The PDK used here is ASAP7 with modified .lib files: the timing, capacitance and power values were changed, while the .lef, .gds and wire RC files are unchanged. All results below are for the modified .lib, and differ from what the original PDK gives.

--- src/rtl/int_axi4l.sv ---
// int_axi4l: internal register strobe to AXI4-Lite master bridge.
// One transaction in flight; a write+read pair runs write first.
//
// Ports:
//   m_axi_aclk, m_axi_aresetn      clock, async active-low reset
//   int_addr/int_wr_data/int_wr_strb/int_wr_en/int_rd_en
//                                  internal request (single-cycle strobes)
//   int_wr_ack/int_wr_err          write completion pulse and error flag
//   int_rd_ack/int_rd_err/int_rd_data
//                                  read completion pulse, error, held data
//   int_busy, int_ovr              activity flag, dropped-request pulse
//   m_axi_*                        AXI4-Lite master channels
module int_axi4l #(
    parameter int ADDR_WIDTH = 10,
    parameter int DATA_WIDTH = 32
) (
    input  logic                    m_axi_aclk,
    input  logic                    m_axi_aresetn,
    input  logic [ADDR_WIDTH-1:0]   int_addr,
    input  logic [DATA_WIDTH-1:0]   int_wr_data,
    input  logic [DATA_WIDTH/8-1:0] int_wr_strb,
    input  logic                    int_wr_en,
    input  logic                    int_rd_en,
    output logic                    int_wr_ack,
    output logic                    int_wr_err,
    output logic                    int_rd_ack,
    output logic                    int_rd_err,
    output logic [DATA_WIDTH-1:0]   int_rd_data,
    output logic                    int_busy,
    output logic                    int_ovr,
    output logic [ADDR_WIDTH-1:0]   m_axi_awaddr,
    output logic [2:0]              m_axi_awprot,
    output logic                    m_axi_awvalid,
    input  logic                    m_axi_awready,
    output logic [DATA_WIDTH-1:0]   m_axi_wdata,
    output logic [DATA_WIDTH/8-1:0] m_axi_wstrb,
    output logic                    m_axi_wvalid,
    input  logic                    m_axi_wready,
    input  logic [1:0]              m_axi_bresp,
    input  logic                    m_axi_bvalid,
    output logic                    m_axi_bready,
    output logic [ADDR_WIDTH-1:0]   m_axi_araddr,
    output logic [2:0]              m_axi_arprot,
    output logic                    m_axi_arvalid,
    input  logic                    m_axi_arready,
    input  logic [DATA_WIDTH-1:0]   m_axi_rdata,
    input  logic [1:0]              m_axi_rresp,
    input  logic                    m_axi_rvalid,
    output logic                    m_axi_rready
);

    localparam int SW = DATA_WIDTH / 8;

    typedef enum logic [2:0] {
        IDLE,
        WR_REQ,
        WR_RESP,
        RD_REQ,
        RD_RESP
    } state_t;

    state_t                  state_q, state_d;
    logic [ADDR_WIDTH-1:0]   addr_q, addr_d;
    logic [DATA_WIDTH-1:0]   wdata_q, wdata_d;
    logic [SW-1:0]           wstrb_q, wstrb_d;
    logic                    awvalid_q, awvalid_d;
    logic                    wvalid_q, wvalid_d;
    logic                    arvalid_q, arvalid_d;
    logic                    pend_q, pend_d;
    logic                    wr_ack_q, wr_ack_d;
    logic                    wr_err_q, wr_err_d;
    logic                    rd_ack_q, rd_ack_d;
    logic                    rd_err_q, rd_err_d;
    logic [DATA_WIDTH-1:0]   rd_data_q, rd_data_d;
    logic                    ovr_q, ovr_d;

    logic busy;
    logic aw_done;
    logic w_done;

    assign busy = (state_q != IDLE) || pend_q;

    // A channel counts as done once its valid has dropped or is
    // handshaking this cycle; lets AW and W finish in either order.
    assign aw_done = !awvalid_q || m_axi_awready;
    assign w_done  = !wvalid_q || m_axi_wready;

    always_comb begin
        state_d   = state_q;
        addr_d    = addr_q;
        wdata_d   = wdata_q;
        wstrb_d   = wstrb_q;
        awvalid_d = awvalid_q;
        wvalid_d  = wvalid_q;
        arvalid_d = arvalid_q;
        pend_d    = pend_q;
        rd_data_d = rd_data_q;
        wr_ack_d  = 1'b0;
        wr_err_d  = 1'b0;
        rd_ack_d  = 1'b0;
        rd_err_d  = 1'b0;
        ovr_d     = 1'b0;

        // Any strobe seen while busy is dropped; a combined
        // write+read strobe still yields one pulse.
        if (busy && (int_wr_en || int_rd_en)) begin
            ovr_d = 1'b1;
        end

        unique case (state_q)
            IDLE: begin
                if (int_wr_en) begin
                    addr_d    = int_addr;
                    wdata_d   = int_wr_data;
                    wstrb_d   = int_wr_strb;
                    awvalid_d = 1'b1;
                    wvalid_d  = 1'b1;
                    pend_d    = int_rd_en;
                    state_d   = WR_REQ;
                end else if (int_rd_en) begin
                    addr_d    = int_addr;
                    arvalid_d = 1'b1;
                    state_d   = RD_REQ;
                end
            end
            WR_REQ: begin
                if (awvalid_q && m_axi_awready) begin
                    awvalid_d = 1'b0;
                end
                if (wvalid_q && m_axi_wready) begin
                    wvalid_d = 1'b0;
                end
                if (aw_done && w_done) begin
                    state_d = WR_RESP;
                end
            end
            WR_RESP: begin
                if (m_axi_bvalid) begin
                    wr_ack_d = 1'b1;
                    wr_err_d = (m_axi_bresp != 2'b00);
                    if (pend_q) begin
                        // Pending read reuses the write address.
                        pend_d    = 1'b0;
                        arvalid_d = 1'b1;
                        state_d   = RD_REQ;
                    end else begin
                        state_d = IDLE;
                    end
                end
            end
            RD_REQ: begin
                if (m_axi_arready) begin
                    arvalid_d = 1'b0;
                    state_d   = RD_RESP;
                end
            end
            RD_RESP: begin
                if (m_axi_rvalid) begin
                    rd_data_d = m_axi_rdata;
                    rd_err_d  = (m_axi_rresp != 2'b00);
                    rd_ack_d  = 1'b1;
                    state_d   = IDLE;
                end
            end
            default: begin
                state_d = IDLE;
            end
        endcase
    end

    always_ff @(posedge m_axi_aclk or negedge m_axi_aresetn) begin
        if (!m_axi_aresetn) begin
            state_q   <= IDLE;
            addr_q    <= '0;
            wdata_q   <= '0;
            wstrb_q   <= '0;
            awvalid_q <= 1'b0;
            wvalid_q  <= 1'b0;
            arvalid_q <= 1'b0;
            pend_q    <= 1'b0;
            wr_ack_q  <= 1'b0;
            wr_err_q  <= 1'b0;
            rd_ack_q  <= 1'b0;
            rd_err_q  <= 1'b0;
            rd_data_q <= '0;
            ovr_q     <= 1'b0;
        end else begin
            state_q   <= state_d;
            addr_q    <= addr_d;
            wdata_q   <= wdata_d;
            wstrb_q   <= wstrb_d;
            awvalid_q <= awvalid_d;
            wvalid_q  <= wvalid_d;
            arvalid_q <= arvalid_d;
            pend_q    <= pend_d;
            wr_ack_q  <= wr_ack_d;
            wr_err_q  <= wr_err_d;
            rd_ack_q  <= rd_ack_d;
            rd_err_q  <= rd_err_d;
            rd_data_q <= rd_data_d;
            ovr_q     <= ovr_d;
        end
    end

    assign int_wr_ack    = wr_ack_q;
    assign int_wr_err    = wr_err_q;
    assign int_rd_ack    = rd_ack_q;
    assign int_rd_err    = rd_err_q;
    assign int_rd_data   = rd_data_q;
    assign int_busy      = busy;
    assign int_ovr       = ovr_q;

    assign m_axi_awaddr  = addr_q;
    assign m_axi_awprot  = 3'b000;
    assign m_axi_awvalid = awvalid_q;
    assign m_axi_wdata   = wdata_q;
    assign m_axi_wstrb   = wstrb_q;
    assign m_axi_wvalid  = wvalid_q;
    assign m_axi_bready  = (state_q == WR_RESP);
    assign m_axi_araddr  = addr_q;
    assign m_axi_arprot  = 3'b000;
    assign m_axi_arvalid = arvalid_q;
    assign m_axi_rready  = (state_q == RD_RESP);

endmodule

--- config.mk ---
export PLATFORM = asap7
export DESIGN_NAME = int_axi4l
export DESIGN_NICKNAME = d
export VERILOG_FILES = /design/src/rtl/int_axi4l.sv
export SDC_FILE = /design/constraint.sdc
export NUM_CORES = 1
export LEC_CHECK = 0
export BUFFER_PORTS_ARGS = -buffer_cell BUFx4_ASAP7_75t_R
export CAP_MARGIN = 10
export CELL_PAD_IN_SITES_DETAIL_PLACEMENT = 1
export CELL_PAD_IN_SITES_GLOBAL_PLACEMENT = 2
export CORE_MARGIN = 1.2
export CORE_UTILIZATION = 25
export CORNER = TC
export DETAILED_ROUTE_END_ITERATION = 7
export GPL_TIMING_DRIVEN = 0
export PLACE_DENSITY = 0.76
export SYNTH_ARGS = -nofsm -noshare
export SYNTH_HDL_FRONTEND = slang
export SYNTH_SLANG_ARGS = --single-unit
export TC_NLDM_LIB_FILES = /design/modified/asap7sc7p5t_AO_RVT_TT_nldm_211120.lib /design/modified/asap7sc7p5t_INVBUF_RVT_TT_nldm_220122.lib /design/modified/asap7sc7p5t_OA_RVT_TT_nldm_211120.lib /design/modified/asap7sc7p5t_SIMPLE_RVT_TT_nldm_211120.lib /design/modified/asap7sc7p5t_SEQ_RVT_TT_nldm_220123.lib
--- constraint.sdc ---
# times in ps, capacitances in fF
create_clock -name m_axi_aclk -period 560 [get_ports m_axi_aclk]
set_input_delay 56 -clock m_axi_aclk [delete_from_list [all_inputs] [get_ports m_axi_aclk]]
set_output_delay 56 -clock m_axi_aclk [all_outputs]
set_load 1 [all_outputs]
--- asap7_excerpts/config.mk ---
# Some lines of asap7/config.mk
# A value set with ?= is a default, which the design's own settings replace.
export DONT_USE_CELLS          = *x1p*_ASAP7* *xp*_ASAP7*
export DONT_USE_CELLS          += SDF* ICG*
export IO_PLACER_H             ?= M4
export IO_PLACER_V             ?= M5
export MIN_ROUTING_LAYER       ?= M2
export MIN_CLK_ROUTING_LAYER   ?= M4
export MAX_ROUTING_LAYER       ?= M7
--- asap7_excerpts/tech.lef ---
# Some lines of asap7/lef/asap7_tech_1x_201209.lef
LAYER M2
  TYPE ROUTING ;
  DIRECTION HORIZONTAL ;
  WIDTH 0.018 ;
  PITCH 0.045 0.036 ;
END M2
LAYER M3
  TYPE ROUTING ;
  DIRECTION VERTICAL ;
  PITCH 0.036 ;
  WIDTH 0.018 ;
END M3
LAYER M4
  TYPE ROUTING ;
  DIRECTION HORIZONTAL ;
  PITCH 0.048 ;
  WIDTH 0.024 ;
END M4
LAYER M5
  TYPE ROUTING ;
  DIRECTION VERTICAL ;
  PITCH 0.048 ;
  WIDTH 0.024 ;
END M5
LAYER M6
  TYPE ROUTING ;
  DIRECTION HORIZONTAL ;
  PITCH 0.064 ;
  WIDTH 0.032 ;
END M6
LAYER M7
  TYPE ROUTING ;
  DIRECTION VERTICAL ;
  PITCH 0.064 ;
  WIDTH 0.032 ;
  TYPE ROUTING ;
  DIRECTION VERTICAL ;
END M7
# Some lines of asap7/lef/asap7sc7p5t_28_R_1x_220121a.lef
SITE asap7sc7p5t
  CLASS CORE ;
  SIZE 0.054 BY 0.270 ;
END asap7sc7p5t
--- asap7_excerpts/setRC.tcl ---
# Some lines of asap7/setRC.tcl
# kohm/um and fF/um, for estimates until the routed wires are extracted.
set_layer_rc -layer M2 -resistance 4.62311E-02 -capacitance 1.84542E-01
set_layer_rc -layer M3 -resistance 3.63251E-02 -capacitance 1.53955E-01
set_layer_rc -layer M4 -resistance 2.03083E-02 -capacitance 1.89434E-01
set_layer_rc -layer M5 -resistance 1.93005E-02 -capacitance 1.71593E-01
set_layer_rc -layer M6 -resistance 1.18619E-02 -capacitance 1.76146E-01
set_layer_rc -layer M7 -resistance 1.25311E-02 -capacitance 1.47030E-01
set_wire_rc -signal -resistance 3.23151E-02 -capacitance 1.73323E-01
set_wire_rc -clock -resistance 5.13971E-02 -capacitance 1.44549E-01
--- asap7_excerpts/modified/cells.lib ---
/* modified .lib (not the original values) */
/* Excerpt of the modified library that the flow read. It holds, for a selection of cell families,
   the type with the most instances after synthesis (run 1). It also covers part of the worst setup
   path after layout (run 1). Delay tables are given for some arcs of that path, cut to the rows and
   columns near its slews and loads. Further tables are examples, with their first few index points
   only. All files have the units and conditions of the first. Other cells, attributes and tables
   are omitted. */
/* /design/modified/asap7sc7p5t_AO_RVT_TT_nldm_211120.lib (modified) */
library (asap7sc7p5t_AO_RVT_TT_nldm_211120) {
  delay_model : table_lookup;
  capacitive_load_unit (1,ff);
  leakage_power_unit : "1pW";
  time_unit : "1ps";
  voltage_unit : "1V";
  nom_voltage : 0.7;
  lu_table_template (delay_template_7x7_x1) {
    variable_1 : input_net_transition;
    variable_2 : total_output_net_capacitance;
  }
  power_lut_template (power_template_7x7_x1) {
    variable_1 : input_transition_time;
    variable_2 : total_output_net_capacitance;
  }
  cell (AO21x1_ASAP7_75t_R) {
    area : 0.08748;
    leakage_power () {
      value : 100.706;
    }
    pin (Y) {
      direction : output;
      function : "(A1 * A2) + (B)";
      timing () {
        related_pin : "A1";
        timing_sense : positive_unate;
        timing_type : combinational;
        cell_rise (delay_template_7x7_x1) {
          index_1 ("5, 10, 20");
          index_2 ("0.72, 1.44, 2.88");
          values ( \
            "11.6117, 13.8907, 18.032", \
            "12.3832, 14.6612, 18.7987", \
            "13.8005, 16.0809, 20.2268" \
          );
        }
      }
      internal_power () {
        related_pin : "B";
        when : "(!A1 * !A2)";
        rise_power (power_template_7x7_x1) {
          index_1 ("5, 10, 20");
          index_2 ("0.72, 1.44");
          values ( \
            "0.093997, 0.0977672", \
            "0.0901282, 0.0936854", \
            "0.0863375, 0.0893355" \
          );
        }
      }
    }
    pin (A1) {
      direction : input;
      capacitance : 0.544905;
      rise_capacitance : 0.544905;
      fall_capacitance : 0.536529;
    }
    pin (A2) {
      direction : input;
      capacitance : 0.55862;
      rise_capacitance : 0.55862;
      fall_capacitance : 0.558218;
    }
    pin (B) {
      direction : input;
      capacitance : 0.559322;
      rise_capacitance : 0.55322;
      fall_capacitance : 0.559322;
    }
  }
}
/* /design/modified/asap7sc7p5t_INVBUF_RVT_TT_nldm_220122.lib (modified) */
library (asap7sc7p5t_INVBUF_RVT_TT_nldm_211120) {
  lu_table_template (delay_template_7x7_x1) {
    variable_1 : input_net_transition;
    variable_2 : total_output_net_capacitance;
  }
  power_lut_template (power_template_7x7_x1) {
    variable_1 : input_transition_time;
    variable_2 : total_output_net_capacitance;
  }
  cell (BUFx2_ASAP7_75t_R) {
    area : 0.0729;
    leakage_power () {
      value : 128.24;
    }
    pin (Y) {
      direction : output;
      function : "A";
      timing () {
        related_pin : "A";
        timing_sense : positive_unate;
        timing_type : combinational;
        cell_rise (delay_template_7x7_x1) {
          index_1 ("20, 40");
          index_2 ("5.76, 11.52, 23.04");
          values ( \
            "17.975, 24.5327, 37.5726", \
            "21.1601, 27.7458, 40.7523" \
          );
        }
      }
    }
    pin (A) {
      direction : input;
      capacitance : 0.475508;
      rise_capacitance : 0.475508;
      fall_capacitance : 0.475465;
    }
  }
  cell (BUFx4_ASAP7_75t_R) {
    area : 0.10206;
    pin (Y) {
      direction : output;
      function : "A";
      timing () {
        related_pin : "A";
        timing_sense : positive_unate;
        timing_type : combinational;
        cell_fall (delay_template_7x7_x1) {
          index_1 ("5, 10");
          index_2 ("2.88, 5.76");
          values ( \
            "14.9536, 17.032", \
            "15.8996, 17.966" \
          );
        }
      }
    }
    pin (A) {
      direction : input;
      capacitance : 0.479488;
      rise_capacitance : 0.479488;
      fall_capacitance : 0.479349;
    }
  }
  cell (INVx1_ASAP7_75t_R) {
    area : 0.04374;
    leakage_power () {
      value : 28.1373;
    }
    pin (Y) {
      direction : output;
      function : "!A";
      timing () {
        related_pin : "A";
        timing_sense : negative_unate;
        timing_type : combinational;
        cell_rise (delay_template_7x7_x1) {
          index_1 ("5, 10");
          index_2 ("0.72, 1.44");
          values ( \
            "5.45665, 7.77459", \
            "6.87249, 9.17656" \
          );
        }
      }
      internal_power () {
        related_pin : "A";
        rise_power (power_template_7x7_x1) {
          index_1 ("5, 10, 20");
          index_2 ("0.72, 1.44");
          values ( \
            "0.134949, 0.13848", \
            "0.129023, 0.132354", \
            "0.126945, 0.129051" \
          );
        }
      }
    }
    pin (A) {
      direction : input;
      capacitance : 0.471145;
      rise_capacitance : 0.471145;
      fall_capacitance : 0.470932;
    }
  }
}
/* /design/modified/asap7sc7p5t_OA_RVT_TT_nldm_211120.lib (modified) */
library (asap7sc7p5t_OA_RVT_TT_nldm_211120) {
  lu_table_template (delay_template_7x7_x1) {
    variable_1 : input_net_transition;
    variable_2 : total_output_net_capacitance;
  }
  cell (OA21x2_ASAP7_75t_R) {
    area : 0.10206;
    leakage_power () {
      value : 96.0239;
    }
    pin (Y) {
      direction : output;
      function : "(A1 * B) + (A2 * B)";
      timing () {
        related_pin : "A1";
        timing_sense : positive_unate;
        timing_type : combinational;
        cell_rise (delay_template_7x7_x1) {
          index_1 ("5, 10");
          index_2 ("1.44, 2.88, 5.76");
          values ( \
            "21.8763, 25.7012, 32.3399", \
            "23.4537, 27.276, 33.9065" \
          );
        }
      }
    }
    pin (A1) {
      direction : input;
      capacitance : 0.488122;
      rise_capacitance : 0.481488;
      fall_capacitance : 0.488122;
    }
    pin (A2) {
      direction : input;
      capacitance : 0.514704;
      rise_capacitance : 0.513853;
      fall_capacitance : 0.514704;
    }
    pin (B) {
      direction : input;
      capacitance : 0.503936;
      rise_capacitance : 0.503936;
      fall_capacitance : 0.497298;
    }
  }
}
/* /design/modified/asap7sc7p5t_SIMPLE_RVT_TT_nldm_211120.lib (modified) */
library (asap7sc7p5t_SIMPLE_RVT_TT_nldm_211120) {
  lu_table_template (delay_template_7x7_x1) {
    variable_1 : input_net_transition;
    variable_2 : total_output_net_capacitance;
  }
  cell (AND3x1_ASAP7_75t_R) {
    area : 0.08748;
    leakage_power () {
      value : 56.4256;
    }
    pin (Y) {
      direction : output;
      function : "(A * B * C)";
      timing () {
        related_pin : "C";
        timing_sense : positive_unate;
        timing_type : combinational;
        cell_rise (delay_template_7x7_x1) {
          index_1 ("40, 80");
          index_2 ("1.44, 2.88");
          values ( \
            "27.1923, 32.6224", \
            "30.9478, 36.4789" \
          );
        }
      }
    }
    pin (A) {
      direction : input;
      capacitance : 0.548472;
      rise_capacitance : 0.547865;
      fall_capacitance : 0.548472;
    }
    pin (B) {
      direction : input;
      capacitance : 0.514304;
      rise_capacitance : 0.514304;
      fall_capacitance : 0.503224;
    }
    pin (C) {
      direction : input;
      capacitance : 0.51363;
      rise_capacitance : 0.51363;
      fall_capacitance : 0.501528;
    }
  }
  cell (NAND2x1_ASAP7_75t_R) {
    area : 0.08748;
    leakage_power () {
      value : 55.6537;
    }
    pin (Y) {
      direction : output;
      function : "(!A) + (!B)";
      timing () {
        related_pin : "B";
        timing_sense : negative_unate;
        timing_type : combinational;
        cell_fall (delay_template_7x7_x1) {
          index_1 ("20, 40");
          index_2 ("0.72, 1.44");
          values ( \
            "6.94674, 8.91398", \
            "8.77452, 11.4915" \
          );
        }
      }
    }
    pin (A) {
      direction : input;
      capacitance : 0.732735;
      rise_capacitance : 0.732735;
      fall_capacitance : 0.705939;
    }
    pin (B) {
      direction : input;
      capacitance : 0.732845;
      rise_capacitance : 0.731744;
      fall_capacitance : 0.732845;
    }
  }
  cell (NOR2x1_ASAP7_75t_R) {
    area : 0.08748;
    leakage_power () {
      value : 58.2646;
    }
    pin (Y) {
      direction : output;
      function : "(!A * !B)";
      timing () {
        related_pin : "A";
        timing_sense : negative_unate;
        timing_type : combinational;
        cell_rise (delay_template_7x7_x1) {
          index_1 ("5, 10, 20");
          index_2 ("0.72, 1.44, 2.88");
          values ( \
            "7.78677, 10.1407, 14.778", \
            "9.04829, 11.4208, 16.0822", \
            "11.0512, 13.6912, 18.3776" \
          );
        }
      }
    }
    pin (A) {
      direction : input;
      capacitance : 0.720979;
      rise_capacitance : 0.693895;
      fall_capacitance : 0.720979;
    }
    pin (B) {
      direction : input;
      capacitance : 0.73237;
      rise_capacitance : 0.73237;
      fall_capacitance : 0.730591;
    }
  }
  cell (OR3x1_ASAP7_75t_R) {
    area : 0.08748;
    leakage_power () {
      value : 49.3933;
    }
    pin (Y) {
      direction : output;
      function : "(A) + (B) + (C)";
      timing () {
        related_pin : "A";
        timing_sense : positive_unate;
        timing_type : combinational;
        cell_rise (delay_template_7x7_x1) {
          index_1 ("5, 10");
          index_2 ("0.72, 1.44");
          values ( \
            "9.18024, 11.2918", \
            "10.3365, 12.4441" \
          );
        }
      }
    }
    pin (A) {
      direction : input;
      capacitance : 0.479122;
      rise_capacitance : 0.479122;
      fall_capacitance : 0.477424;
    }
    pin (B) {
      direction : input;
      capacitance : 0.44798;
      rise_capacitance : 0.438812;
      fall_capacitance : 0.44798;
    }
    pin (C) {
      direction : input;
      capacitance : 0.448212;
      rise_capacitance : 0.438188;
      fall_capacitance : 0.448212;
    }
  }
  cell (TIEHIx1_ASAP7_75t_R) {
    area : 0.04374;
    leakage_power () {
      value : 0.929443;
    }
    pin (H) {
      direction : output;
      function : "1";
    }
  }
}
/* /design/modified/asap7sc7p5t_SEQ_RVT_TT_nldm_220123.lib (modified) */
library (asap7sc7p5t_SEQ_RVT_TT_nldm_220123) {
  lu_table_template (delay_template_7x7) {
    variable_1 : input_net_transition;
    variable_2 : total_output_net_capacitance;
  }
  power_lut_template (passive_power_template_7x1) {
    variable_1 : input_transition_time;
  }
  cell (DFFASRHQNx1_ASAP7_75t_R) {
    area : 0.37908;
    leakage_power () {
      value : 253.928;
    }
    pin (QN) {
      direction : output;
      function : "IQN";
      timing () {
        related_pin : "CLK";
        timing_sense : non_unate;
        timing_type : rising_edge;
        cell_rise (delay_template_7x7) {
          index_1 ("10, 20");
          index_2 ("2.88, 5.76, 11.52");
          values ( \
            "62.0593, 75.1797, 97.7588", \
            "65.1873, 78.3032, 100.901" \
          );
        }
      }
    }
    pin (CLK) {
      direction : input;
      capacitance : 0.310142;
      rise_capacitance : 0.310142;
      fall_capacitance : 0.308934;
      internal_power () {
        when : "(!D * !RESETN * !SETN * !QN)";
        rise_power (passive_power_template_7x1) {
          index_1 ("5, 10, 20");
          values ( \
            "0.237642, 0.235056, 0.230713" \
          );
        }
      }
    }
    pin (D) {
      direction : input;
      capacitance : 0.376325;
      rise_capacitance : 0.376325;
      fall_capacitance : 0.374366;
    }
    pin (RESETN) {
      direction : input;
      capacitance : 0.495659;
      rise_capacitance : 0.495659;
      fall_capacitance : 0.494007;
    }
    pin (SETN) {
      direction : input;
      capacitance : 0.723232;
      rise_capacitance : 0.721751;
      fall_capacitance : 0.723232;
    }
    ff (IQN,IQNN) {
      clear : "!SETN";
      clocked_on : "CLK";
      next_state : "!D";
      preset : "!RESETN";
    }
  }
}
Results with the modified .lib:
Use of the excerpt's cells after synthesis (run 1)
{"cell_type": "INVx1", "count": 93, "area_um2": 4.068}
{"cell_type": "DFFASRHQNx1", "count": 90, "area_um2": 34.117}
{"cell_type": "AO21x1", "count": 80, "area_um2": 6.998}
{"cell_type": "NOR2x1", "count": 42, "area_um2": 3.674}
{"cell_type": "AND3x1", "count": 39, "area_um2": 3.412}
{"cell_type": "BUFx2", "count": 36, "area_um2": 2.624}
{"cell_type": "OA21x2", "count": 11, "area_um2": 1.123}
{"cell_type": "NAND2x1", "count": 4, "area_um2": 0.350}
{"cell_type": "OR3x1", "count": 2, "area_um2": 0.175}
{"cell_type": "TIEHIx1", "count": 1, "area_um2": 0.044}
{"cell_type": "types not in the excerpt (16)", "count": 24, "area_um2": 2.654}
{"cell_type": "total", "count": 422, "area_um2": 59.239}

Slew, load and delay along the final worst setup path (run 1)
With extracted wires. A load is pins plus wire; the timer also models wire resistance, so a delay can differ from the table's value at that load.
{"block": "layout_path_start", "kind": "flip-flop to output port", "launch_clock_arrival_ps": 33.8}
{"cell_type": "DFFASRHQNx1", "arc": "CLK to QN", "edge_in_out": "rise to rise", "input_wire_delay_ps": 0.0, "input_slew_ps": 12.9, "fanout": 9, "output_load_fF": 5.44, "cell_delay_ps": 74.3}
{"cell_type": "AND3x1", "arc": "C to Y", "edge_in_out": "rise to rise", "input_wire_delay_ps": 0.9, "input_slew_ps": 58.3, "fanout": 4, "output_load_fF": 2.49, "cell_delay_ps": 32.7}
{"cell_type": "BUFx2", "arc": "A to Y", "edge_in_out": "rise to rise", "input_wire_delay_ps": 0.3, "input_slew_ps": 24.1, "fanout": 10, "output_load_fF": 7.44, "cell_delay_ps": 19.7}
{"cell_type": "NAND2x1", "arc": "B to Y", "edge_in_out": "rise to fall", "input_wire_delay_ps": 0.4, "input_slew_ps": 22.3, "fanout": 2, "output_load_fF": 1.16, "cell_delay_ps": 8.4}
{"cell_type": "BUFx4", "arc": "A to Y", "edge_in_out": "fall to fall", "input_wire_delay_ps": 0.1, "input_slew_ps": 9.5, "fanout": 1, "output_load_fF": 1.79, "cell_delay_ps": 15.0}
{"block": "layout_path_end", "t_arrival_ps": 185.9, "required_time_ps": 504.0, "slack_ps": 318.1}

Results with the modified .lib:
==> results of run 1 <==
==> registers in the layout, indices dropped and copies added, names as in the netlist <==
signal / count
int_rd_data: 32
m_axi_awvalid: 1
state_q: 3
m_axi_wdata: 32
pend_q: 1
int_rd_err: 1
m_axi_arvalid: 1
int_rd_ack: 1
m_axi_araddr: 10
int_wr_ack: 1
int_ovr: 1
m_axi_wvalid: 1
m_axi_wstrb: 4
int_wr_err: 1
==> cell type report <==
type	instances	area [um2]
clock inverter	5	0.335
multi-input combinational	196	17.7
tie	96	4.20
sequential	90	34.1
fill	1463	144
buffer	40	3.09
inverter	94	4.21
tap	112	3.27
timing repair buffer	189	19.3
clock buffer	11	1.15
==> critical path: stages (launching register included) <==
cell         delay, ps
DFFASRHQNx1         74
AND3x1              33
BUFx2               20
NAND2x1              8
BUFx4               15
==> cell usage after synthesis <==
library cell	n	area, um2
BUFx6f	2	0.292
TIELOx1	1	0.0437
AND3x2	1	0.102
OR2x2	1	0.0875
BUFx3	2	0.175
AND2x2	3	0.262
OA211x2	2	0.233
OR4x1	1	0.102
NAND2x1	4	0.350
INVx8	1	0.146
INVx1	93	4.07
NOR2x1	42	3.67
AO21x1	80	7.00
OA22x2	1	0.146
AND4x1	1	0.102
BUFx2	36	2.62
DFFASRHQNx1	90	34.1
OR3x1	2	0.175
AND4x2	2	0.233
OR4x2	1	0.117
TIEHIx1	1	0.0437
AND3x1	39	3.41
AND2x4	1	0.146
AO32x1	1	0.117
AOI21x1	3	0.350
OA21x2	11	1.12
==> stage by stage <==
stage	worst slack (ps)	hold WS (ps)	total power (uW)
floorplan	372	36.3	601
global placement	354	51.8	842
detailed placement	353	52.7	849
CTS	315	30.4	946
global route	307	27.1	979
finish	318	26.5	932
==> placed cells by master (no fill, tap or decap), types with 3 or more instances in the layout <==
| master | n |
|---|---|
| TIELOx1 | 6 |
| AO21x1 | 80 |
| NOR2x1 | 42 |
| AND3x1 | 39 |
| NAND2x1 | 4 |
| INVx1 | 94 |
| OA21x2 | 11 |
| DFFASRHQNx1 | 90 |
| BUFx4 | 198 |
| TIEHIx1 | 90 |
| AND2x2 | 3 |
| AOI21x1 | 3 |
| BUFx2 | 36 |
==> power groups by stage <==
| stage | clock network (uW) | logic, uW | registers, uW |
|---|---|---|---|
| floorplan | 0 | 281 | 320 |
| global placement | 0 | 517 | 325 |
| detailed placement | 0 | 522 | 327 |
| CTS | 97.4 | 525 | 324 |
| global route | 103 | 548 | 328 |
| finish | 93.5 | 516 | 323 |
==> metal layers <==
layer	wire length [um]	track usage	up-vias	part of all wire
M3	693	0.108	284	0.43
M2	619	0.131	2477	0.38
M5	107	0.0279	0	0.066
M6	0	0	0	0
M1	-	-	1780	-
M7	0	0	-	0
M4	196	0.0401	106	0.12
==> worst min path at each step <==
stage	cells past startpoint	from	endpoint
floorplan	0	m_axi_aresetn	int_ovr
global placement	1	m_axi_awvalid	m_axi_awvalid
detailed placement	1	m_axi_awvalid	m_axi_awvalid
CTS	1	m_axi_aresetn	m_axi_araddr[8]
global route	1	m_axi_aresetn	int_rd_err
finish	1	m_axi_aresetn	int_rd_err
==> logic make-up after synthesis <==
kind of cell | count (synthesis)
buf+inv | 134
compound gates | 98
simple gates | 98
flops | 90
other cells | 2
==> flow_summary_export.csv, run 1 <==
group,metric,value,unit
yosys,yosys_warnings,1,
yosys,ys_ff_latch,90,
detailed_routing,vias_per_cell,5.58,
clock_network,numCtsBuffers,9,
worst_setup_path,r2r-start,"state_q[2]",
final_layout,final_util,0.377,
yosys,synth_cells,422,
yosys,synth_comb_area_leader,"compound AO/OA/AOI/OAI gates",
worst_setup_path,timing_worst_setup_path_type,"reg2out",
clock_network,post_cts_resize_count,0,
power_and_ir_drop,internal-power,649,uW
clock_network,cts_root_buffer,"BUFx4",
sta,slew_violations,0,
sta,hold_viol,0,
worst_hold_path,hold_path_class,"in2async",
sta,fin_crit_sh,0.432,
final_layout,final_area,87.4,um2
detailed_routing,ant_nets,0,
worst_setup_path,start_kind,"flip-flop",
global_routing,grt_pass1_wl,2500,um
power_and_ir_drop,cellPowerDensity,10700,nW/um2
die,initial_core_util,0.255,
yosys,synth_simple_gate_area_frac,0.148,
detailed_routing,vias,4647,
worst_setup_path,critPathCapture,"int_busy",
power_and_ir_drop,switchingPower,283,uW
worst_setup_path,worstRegToRegCells,6,
worst_setup_path,critPathArrivalTime,186,ps
global_routing,track_usage,0.0617,
place,port_buffers,189,
sta,fmax,4130,MHz
yosys,ys_types,26,
detailed_routing,drtIter0Drc,74,
run,maxCapViolCount,0,
worst_setup_path,critPathRequiredTime,504,ps
run_status,status,"finished clean",
clock_network,postCtsSetupBuffers,0,
place,globalplace.congestion,0.528,
power_and_ir_drop,p_seq_frac,0.346,
clock_network,clk_pin_slew_worst_paths,13,ps
clock_network,postCtsHoldBufs,0,
final_layout,antenna_cells,0,
power_and_ir_drop,p_leak,0.0533,uW
worst_setup_path,critPathMaxFanout,10,
die,die_area,317,um2
sta,fin_worst_skew,2.37,ps
yosys,yosysSeqAreaShare,0.576,
global_routing,gr-total-overflow,0,
yosys,synth_area,59.2,um2
yosys,syn_area_per_cell,0.140,um2
power_and_ir_drop,clock_power_share,0.100,
worst_setup_path,r2r_slack,353,ps
detailed_routing,wl,1620,um
detailed_routing,drtPass1Iterations,3,
global_routing,grt_pass1_vias,4642,
place,dp_cells,817,
final_layout,drive_gt1_frac,0.372,
global_routing,grt_max_degree,91,
worst_setup_path,reg2reg_to,"int_rd_data[27]",
final_layout,synthToLayoutAreaGrowth,47.5,%
worst_setup_path,startpoint,"state_q[2]",
clock_network,cts_tree,"built",
clock_network,clk_latency,34,ps
yosys,synth-xor-area-share,0,
die,io_pins,196,
detailed_routing,wl_per_cell,1.94,um
power_and_ir_drop,pwr-share-comb,0.554,
final_layout,nNetsFinal,807,
clock_network,clock_path_buffers,2,
sta,tns,0,ps
die,dieWidth,17.8,um
sta,finalSetupViolCount,0,
power_and_ir_drop,vdd_ir_drop_max,2330,uV
place,dp_hpwl,1290,um
final_layout,fin_cells,833,
place,placed_cell_area,85.9,um2
sta,worst_pin_slew,111,ps
die,rows,56,
sta,slew_headroom,0.652,
yosys,synth_compound_area_frac,0.151,
yosys,synth_adder_area_share,0,
die,die_h,17.8,um
detailed_routing,drc,0,
clock_network,cts_htree_levels,3,
power_and_ir_drop,switching_share,0.303,
sta,post-route-min-period,242,ps
die,core,232,um2
worst_setup_path,cp-end-kind,"output pin",
sta,rsz0062_at_grt,"no",
clock_network,cts.sinks,90,
Power figures use the tool's default switching activity.
==> run 2, diff against run 1 <==
Settings changed: PLACE_DENSITY 0.76 to 0.78.
Clock period 560 ps to 210 ps, I/O delays scaled along.
Results with the modified .lib:
==> run 2 against run 1 <==
  * Wire length is 5.1% higher
  * Cell count up 5.4%
  * Sequential cell count unchanged
  * Worst hold slack got worse by 22 ps
  * Die area is the same
  * Register-to-register slack worse by 340 ps
  * Largest power group unchanged
==> flow_summary_export.csv, run 2 (synthesis results as in run 1) <==
group,metric,value,unit
run_status,status,"finished clean",
power_and_ir_drop,pwr-share-comb,0.561,
die,die_h,17.8,um
clock_network,cts_tree,"built",
final_layout,layout_common_cells,"198 x BUFx4, 94 x INVx1, 90 x DFFASRHQNx1, 90 x TIEHIx1",
final_layout,nFillCells,1454,
power_and_ir_drop,switching_share,0.307,
detailed_routing,wl_per_cell,1.93,um
global_routing,gr-total-overflow,0,
die,die_area,317,um2
power_and_ir_drop,internal-power,1730,uW
power_and_ir_drop,cellPowerDensity,27500,nW/um2
detailed_routing,wl,1700,um
sta,finalSetupViolCount,0,
final_layout,register_area,34.1,um2
power_and_ir_drop,p_leak,0.0561,uW
final_layout,drive_gt1_frac,0.410,
place,globalplace.congestion,0.509,
worst_setup_path,critPathArrivalTime,176,ps
final_layout,final_common_cell,"BUFx4",
die,dieWidth,17.8,um
final_layout,final_util,0.391,
sta,slew_violations,0,
die,initial_core_util,0.255,
worst_setup_path,path_cells,"BUFx6f > AND3x2 > BUFx2 > NAND2x1 > BUFx4",
detailed_routing,vias,4953,
clock_network,cts_htree_levels,3,
run,maxCapViolCount,0,
worst_setup_path,critPathMaxFanout,10,
power_and_ir_drop,clock_power_share,0.095,
final_layout,synthToLayoutAreaGrowth,53.0,%
worst_setup_path,timing_worst_setup_path_type,"reg2out",
die,io_pins,196,
sta,worst_pin_slew,139,ps
final_layout,nNetsFinal,852,
global_routing,grt_max_degree,91,
sta,fin_crit_sh,0.938,
clock_network,clk_pin_slew_worst_paths,13,ps
clock_network,numCtsBuffers,9,
sta,hold_viol,0,
clock_network,cts_root_buffer,"BUFx4",
worst_hold_path,hold_path_class,"in2reg",
worst_setup_path,critPathRequiredTime,189,ps
final_layout,multi_input_area,17.7,um2
final_layout,final_area,90.6,um2
clock_network,cts.sinks,90,
detailed_routing,drc,0,
sta,slew_headroom,0.565,
detailed_routing,drtIter0Drc,56,
worst_hold_path,worstHoldPathCells,2,
clock_network,clock_path_buffers,2,
sta,rsz0062_at_grt,"no",
detailed_routing,ant_nets,0,
place,placed_cell_area,85.9,um2
global_routing,grt_pass1_wl,2680,um
global_routing,grt_pass1_vias,5008,
power_and_ir_drop,p_total,2490,uW
worst_setup_path,cp-end-kind,"output pin",
sta,fmax,5070,MHz
worst_setup_path,slowest_stage,"DFFASRHQNx1",
clock_network,clk_latency,34,ps
detailed_routing,drtPass1Iterations,4,
place,dp_hpwl,1290,um
place,port_buffers,189,
die,rows,56,
power_and_ir_drop,vdd_ir_drop_max,6390,uV
sta,tns,0,ps
power_and_ir_drop,switchingPower,767,uW
power_and_ir_drop,p_seq_frac,0.344,
detailed_routing,vias_per_cell,5.64,
worst_setup_path,worstRegToRegCells,6,
worst_setup_path,start_kind,"flip-flop",
global_routing,track_usage,0.0656,
final_layout,antenna_cells,0,
sta,post-route-min-period,197,ps
sta,fin_worst_skew,1.96,ps
die,core,232,um2
worst_setup_path,cpPeakStageDelay,56,ps
## run 2: power by group through the flow
stage / Combinational, uW / Clock, uW / Sequential, uW
after CTS: 1410 / 246 / 863
final: 1400 / 237 / 859
after global placement: 1380 / 0 / 868
after global routing: 1490 / 262 / 875
after detailed placement: 1390 / 0 / 871
after floorplan: 748 / 0 / 854
## run 2: layout make-up
cell class	count	share of cell area
Tie cell	96	0.0463
Buffer	40	0.0341
Clock inverter	7	0.00547
Clock buffer	9	0.0101
Timing Repair Buffer	234	0.249
Tap cell	112	0.0360
Multi-Input combinational cell	196	0.196
Inverter	94	0.0465
Sequential cell	90	0.376
## run 2: stage by stage
stage                     cells  setup WS (ps)  hold WS (ps)
after floorplan             516           21.6          1.32
final                       878           13.0          4.05
after detailed placement    817           3.70          35.6
after CTS                   876          0.419          1.65
after global placement      817           4.84          35.1
after global routing        878           1.72         0.638
## run 2: critical path: cells and delay by family, from the launching register on
family                 cells  cell delay [ps]
buffers and inverters      3               47
DFF                        1               56
and+or+nand+nor            2               36
## run 2: final timing paths
kind,startpoint,end,slack (ps)
max reg2reg,state_q[2],int_rd_err,17
max,state_q[0],int_busy,13
min reg2reg,m_axi_awvalid,m_axi_awvalid,52
min in group asynchronous,m_axi_aresetn,m_axi_araddr[8],5
max in group asynchronous,m_axi_aresetn,m_axi_wdata[25],160
min,int_rd_en,pend_q,4
## run 2: routing by layer
| metal | up-vias | wire (um) | part of all wire | global-route usage |
|---|---|---|---|---|
| M1 | 1870 | - | - | - |
| M2 | 2671 | 621 | 0.37 | 0.137 |
| M3 | 313 | 767 | 0.45 | 0.122 |
| M4 | 99 | 222 | 0.13 | 0.0396 |
| M5 | 0 | 86 | 0.051 | 0.0257 |
| M6 | 0 | 0 | 0 | 0 |
| M7 | - | 0 | 0 | 0 |
## run 2: repair_timing
| action | CTS | global route |
|---|---|---|
| gates resized for setup | 0 | 1 |
| endpoints found under the hold margin | 71 | 5 |
| setup buffers | 0 | 1 |
| hold buffers | 43 | 1 |
| setup endpoints to repair | 0 | 31 |
==> run 3, diff against run 2 <==
Settings changed: CAP_MARGIN 10 to 20, CORE_UTILIZATION 25 to 27, PLACE_DENSITY 0.78 to 0.83, RECOVER_POWER set to 100.
Results with the modified .lib:
==> run 3 against run 2 <==
  * Utilization up 2.9 points
  * Critical path type unchanged
  * Global-route usage up 0.15 points
  * Largest power group unchanged
  * Critical path depth unchanged
  * Final area down 0.47%
  * Register-to-register slack worse by 3 ps
  * Worst hold slack worse by 1.6 ps
  * Critical endpoint unchanged
==> flow_summary_export.csv, run 3 (synthesis results as in run 1) <==
group,metric,value,unit
run_status,status,"finished clean",
detailed_routing,drtIter0Drc,52,
detailed_routing,dr_wl_m3,729,um
global_routing,gr-total-overflow,0,
worst_hold_path,min_to,"state_q[2]",
power_and_ir_drop,switching_share,0.307,
worst_setup_path,crit_family,"flip-flops",
final_layout,layout_common_cells,"197 x BUFx4, 93 x INVx1, 90 x DFFASRHQNx1, 90 x TIEHIx1, 83 x BUFx2",
power_and_ir_drop,p_leak,0.0556,uW
sta,fin_worst_skew,2.05,ps
place,port_buffers,189,
clock_network,cts.sinks,90,
worst_setup_path,critPathRequiredTime,189,ps
final_layout,nNetsFinal,851,
place,globalplace.congestion,0.547,
place,dp_hpwl,1260,um
worst_setup_path,reg2reg_to,"int_rd_data[16]",
clock_network,cts_htree_levels,3,
detailed_routing,vias_per_cell,5.52,
sta,fmax,5080,MHz
sta,finalSetupViolCount,0,
final_layout,final_area,90.2,um2
place,dp_cells,813,
detailed_routing,vias,4817,
global_routing,grt_pass1_wl,2590,um
detailed_routing,route.m4.wl,213,um
die,die_h,17.2,um
detailed_routing,wl_per_cell,1.86,um
detailed_routing,drtPass1Iterations,2,
die,io_pins,196,
worst_setup_path,timing_worst_setup_path_type,"reg2out",
global_routing,grt_max_degree,91,
power_and_ir_drop,p_seq_frac,0.345,
die,core,215,um2
clock_network,clk_latency,34,ps
worst_setup_path,r2r_slack,13,ps
global_routing,track_usage,0.0670,
detailed_routing,wl,1620,um
die,die_area,296,um2
detailed_routing,ant_nets,0,
die,initial_core_util,0.276,
power_and_ir_drop,vdd_ir_drop_max,4920,uV
power_and_ir_drop,cellPowerDensity,27600,nW/um2
worst_setup_path,r2r-start,"state_q[2]",
sta,hold_viol,0,
worst_setup_path,critPathArrivalTime,176,ps
worst_setup_path,cp_num_buf_inv,3,
sta,tns,0,ps
worst_setup_path,path_cells,"BUFx6f > AND3x1 > BUFx2 > NAND2x1 > BUFx4",
sta,rsz0062_at_grt,"no",
power_and_ir_drop,clock_power_share,0.094,
die,dieWidth,17.2,um
worst_setup_path,start_kind,"flip-flop",
detailed_routing,wl_m2,601,um
worst_setup_path,worstRegToRegCells,7,
power_and_ir_drop,switchingPower,764,uW
clock_network,clock_path_buffers,2,
worst_setup_path,cp-end-kind,"output pin",
place,placed_cell_area,85.8,um2
final_layout,final_common_cell,"BUFx4",
run,maxCapViolCount,0,
sta,fin_crit_sh,0.937,
sta,slew_violations,0,
clock_network,clk_pin_slew_worst_paths,12,ps
worst_setup_path,slowest_stage,"DFFASRHQNx1",
power_and_ir_drop,pwr-share-comb,0.560,
global_routing,grt_pass1_vias,4916,
worst_setup_path,critPathMaxFanout,10,
detailed_routing,drc,0,
worst_hold_path,worstHoldPathCells,3,
clock_network,cts_root_buffer,"BUFx4",
worst_hold_path,hold_path_class,"in2reg",
die,rows,54,
sta,whs,2.49,ps
clock_network,numCtsBuffers,9,
worst_setup_path,cpPeakStageDelay,57,ps
worst_hold_path,holdCritStartpoint,"m_axi_rvalid",
final_layout,synthToLayoutAreaGrowth,52.3,%
clock_network,cts_tree,"built",
sta,post-route-min-period,197,ps
final_layout,drive_gt1_frac,0.408,
sta,worst_pin_slew,219,ps
sta,slew_headroom,0.316,
final_layout,fin_cells,872,
final_layout,antenna_cells,0,
power_and_ir_drop,internal-power,1720,uW
[run 3: cell types whose count changed in the layout (fill, tap and decap cells not counted), sizes merged]
cell	before	now
BUF	283	282
INV	101	100
[run 3: final cells by class]
| type | count | area [um2] |
|---|---|---|
| plain buffers | 40 | 3.00 |
| clock buffers | 9 | 0.919 |
| clock inverters | 6 | 0.467 |
| fillers | 1421 | 125 |
| inverters | 94 | 4.21 |
| multi-input cells | 196 | 17.7 |
| flip-flops and latches | 90 | 34.1 |
| well taps | 108 | 3.15 |
| tie cells | 96 | 4.20 |
| repair buffers | 233 | 22.5 |
[run 3: tightest hold or removal path, cell delays in order]
cell and delay [ps]:
BUFx4 11, OR4x1 11, NAND2x1 5
[run 3: worst max path at each step]
stage                from  cells past startpoint        endpoint  slack [ps]
6_report       state_q[0]                      5        int_busy          13
5_1_grt        state_q[0]                      5        int_busy           3
4_1_cts        state_q[2]                      5      int_rd_err         0.9
3_5_place_dp   state_q[2]                      6  int_rd_data[3]           3
3_3_place_gp   state_q[2]                      5      int_rd_err           4
2_1_floorplan  state_q[2]                      5      int_rd_err          22
[run 3: layer usage]
layer | up-vias | part of all wire | GRT usage
M2 | 2558 | 0.37 | 0.136
M1 | 1867 | - | -
M5 | 0 | 0.047 | 0.0219
M6 | 0 | 0 | 0
M7 | - | 0 | 0
M4 | 91 | 0.13 | 0.0451
M3 | 301 | 0.45 | 0.128
[run 3: power groups by stage]
stage	Clock (uW)	Sequential [uW]	Combinational, uW
floorplan	0	854	748
detailed placement	0	872	1390
CTS	242	864	1410
global route	259	876	1480
global placement	0	867	1380
finish	235	858	1390
[run 3: timing repair]
action | in CTS | in global routing
setup buffers | 0 | 1
endpoints found under the hold margin | 77 | 11
endpoints found under the setup margin | 0 | 31
hold buffers | 42 | 1
gates resized for setup | 0 | 0
[run 3: per-stage QoR]
stage	setup slack, ps	total power (uW)	utilization
3_5_place_dp	3.28	2260	0.399
4_1_cts	0.932	2510	0.420
5_1_grt	2.91	2610	0.420
3_3_place_gp	4.39	2240	0.399
6_report	13.3	2490	0.420
2_1_floorplan	21.6	1600	-
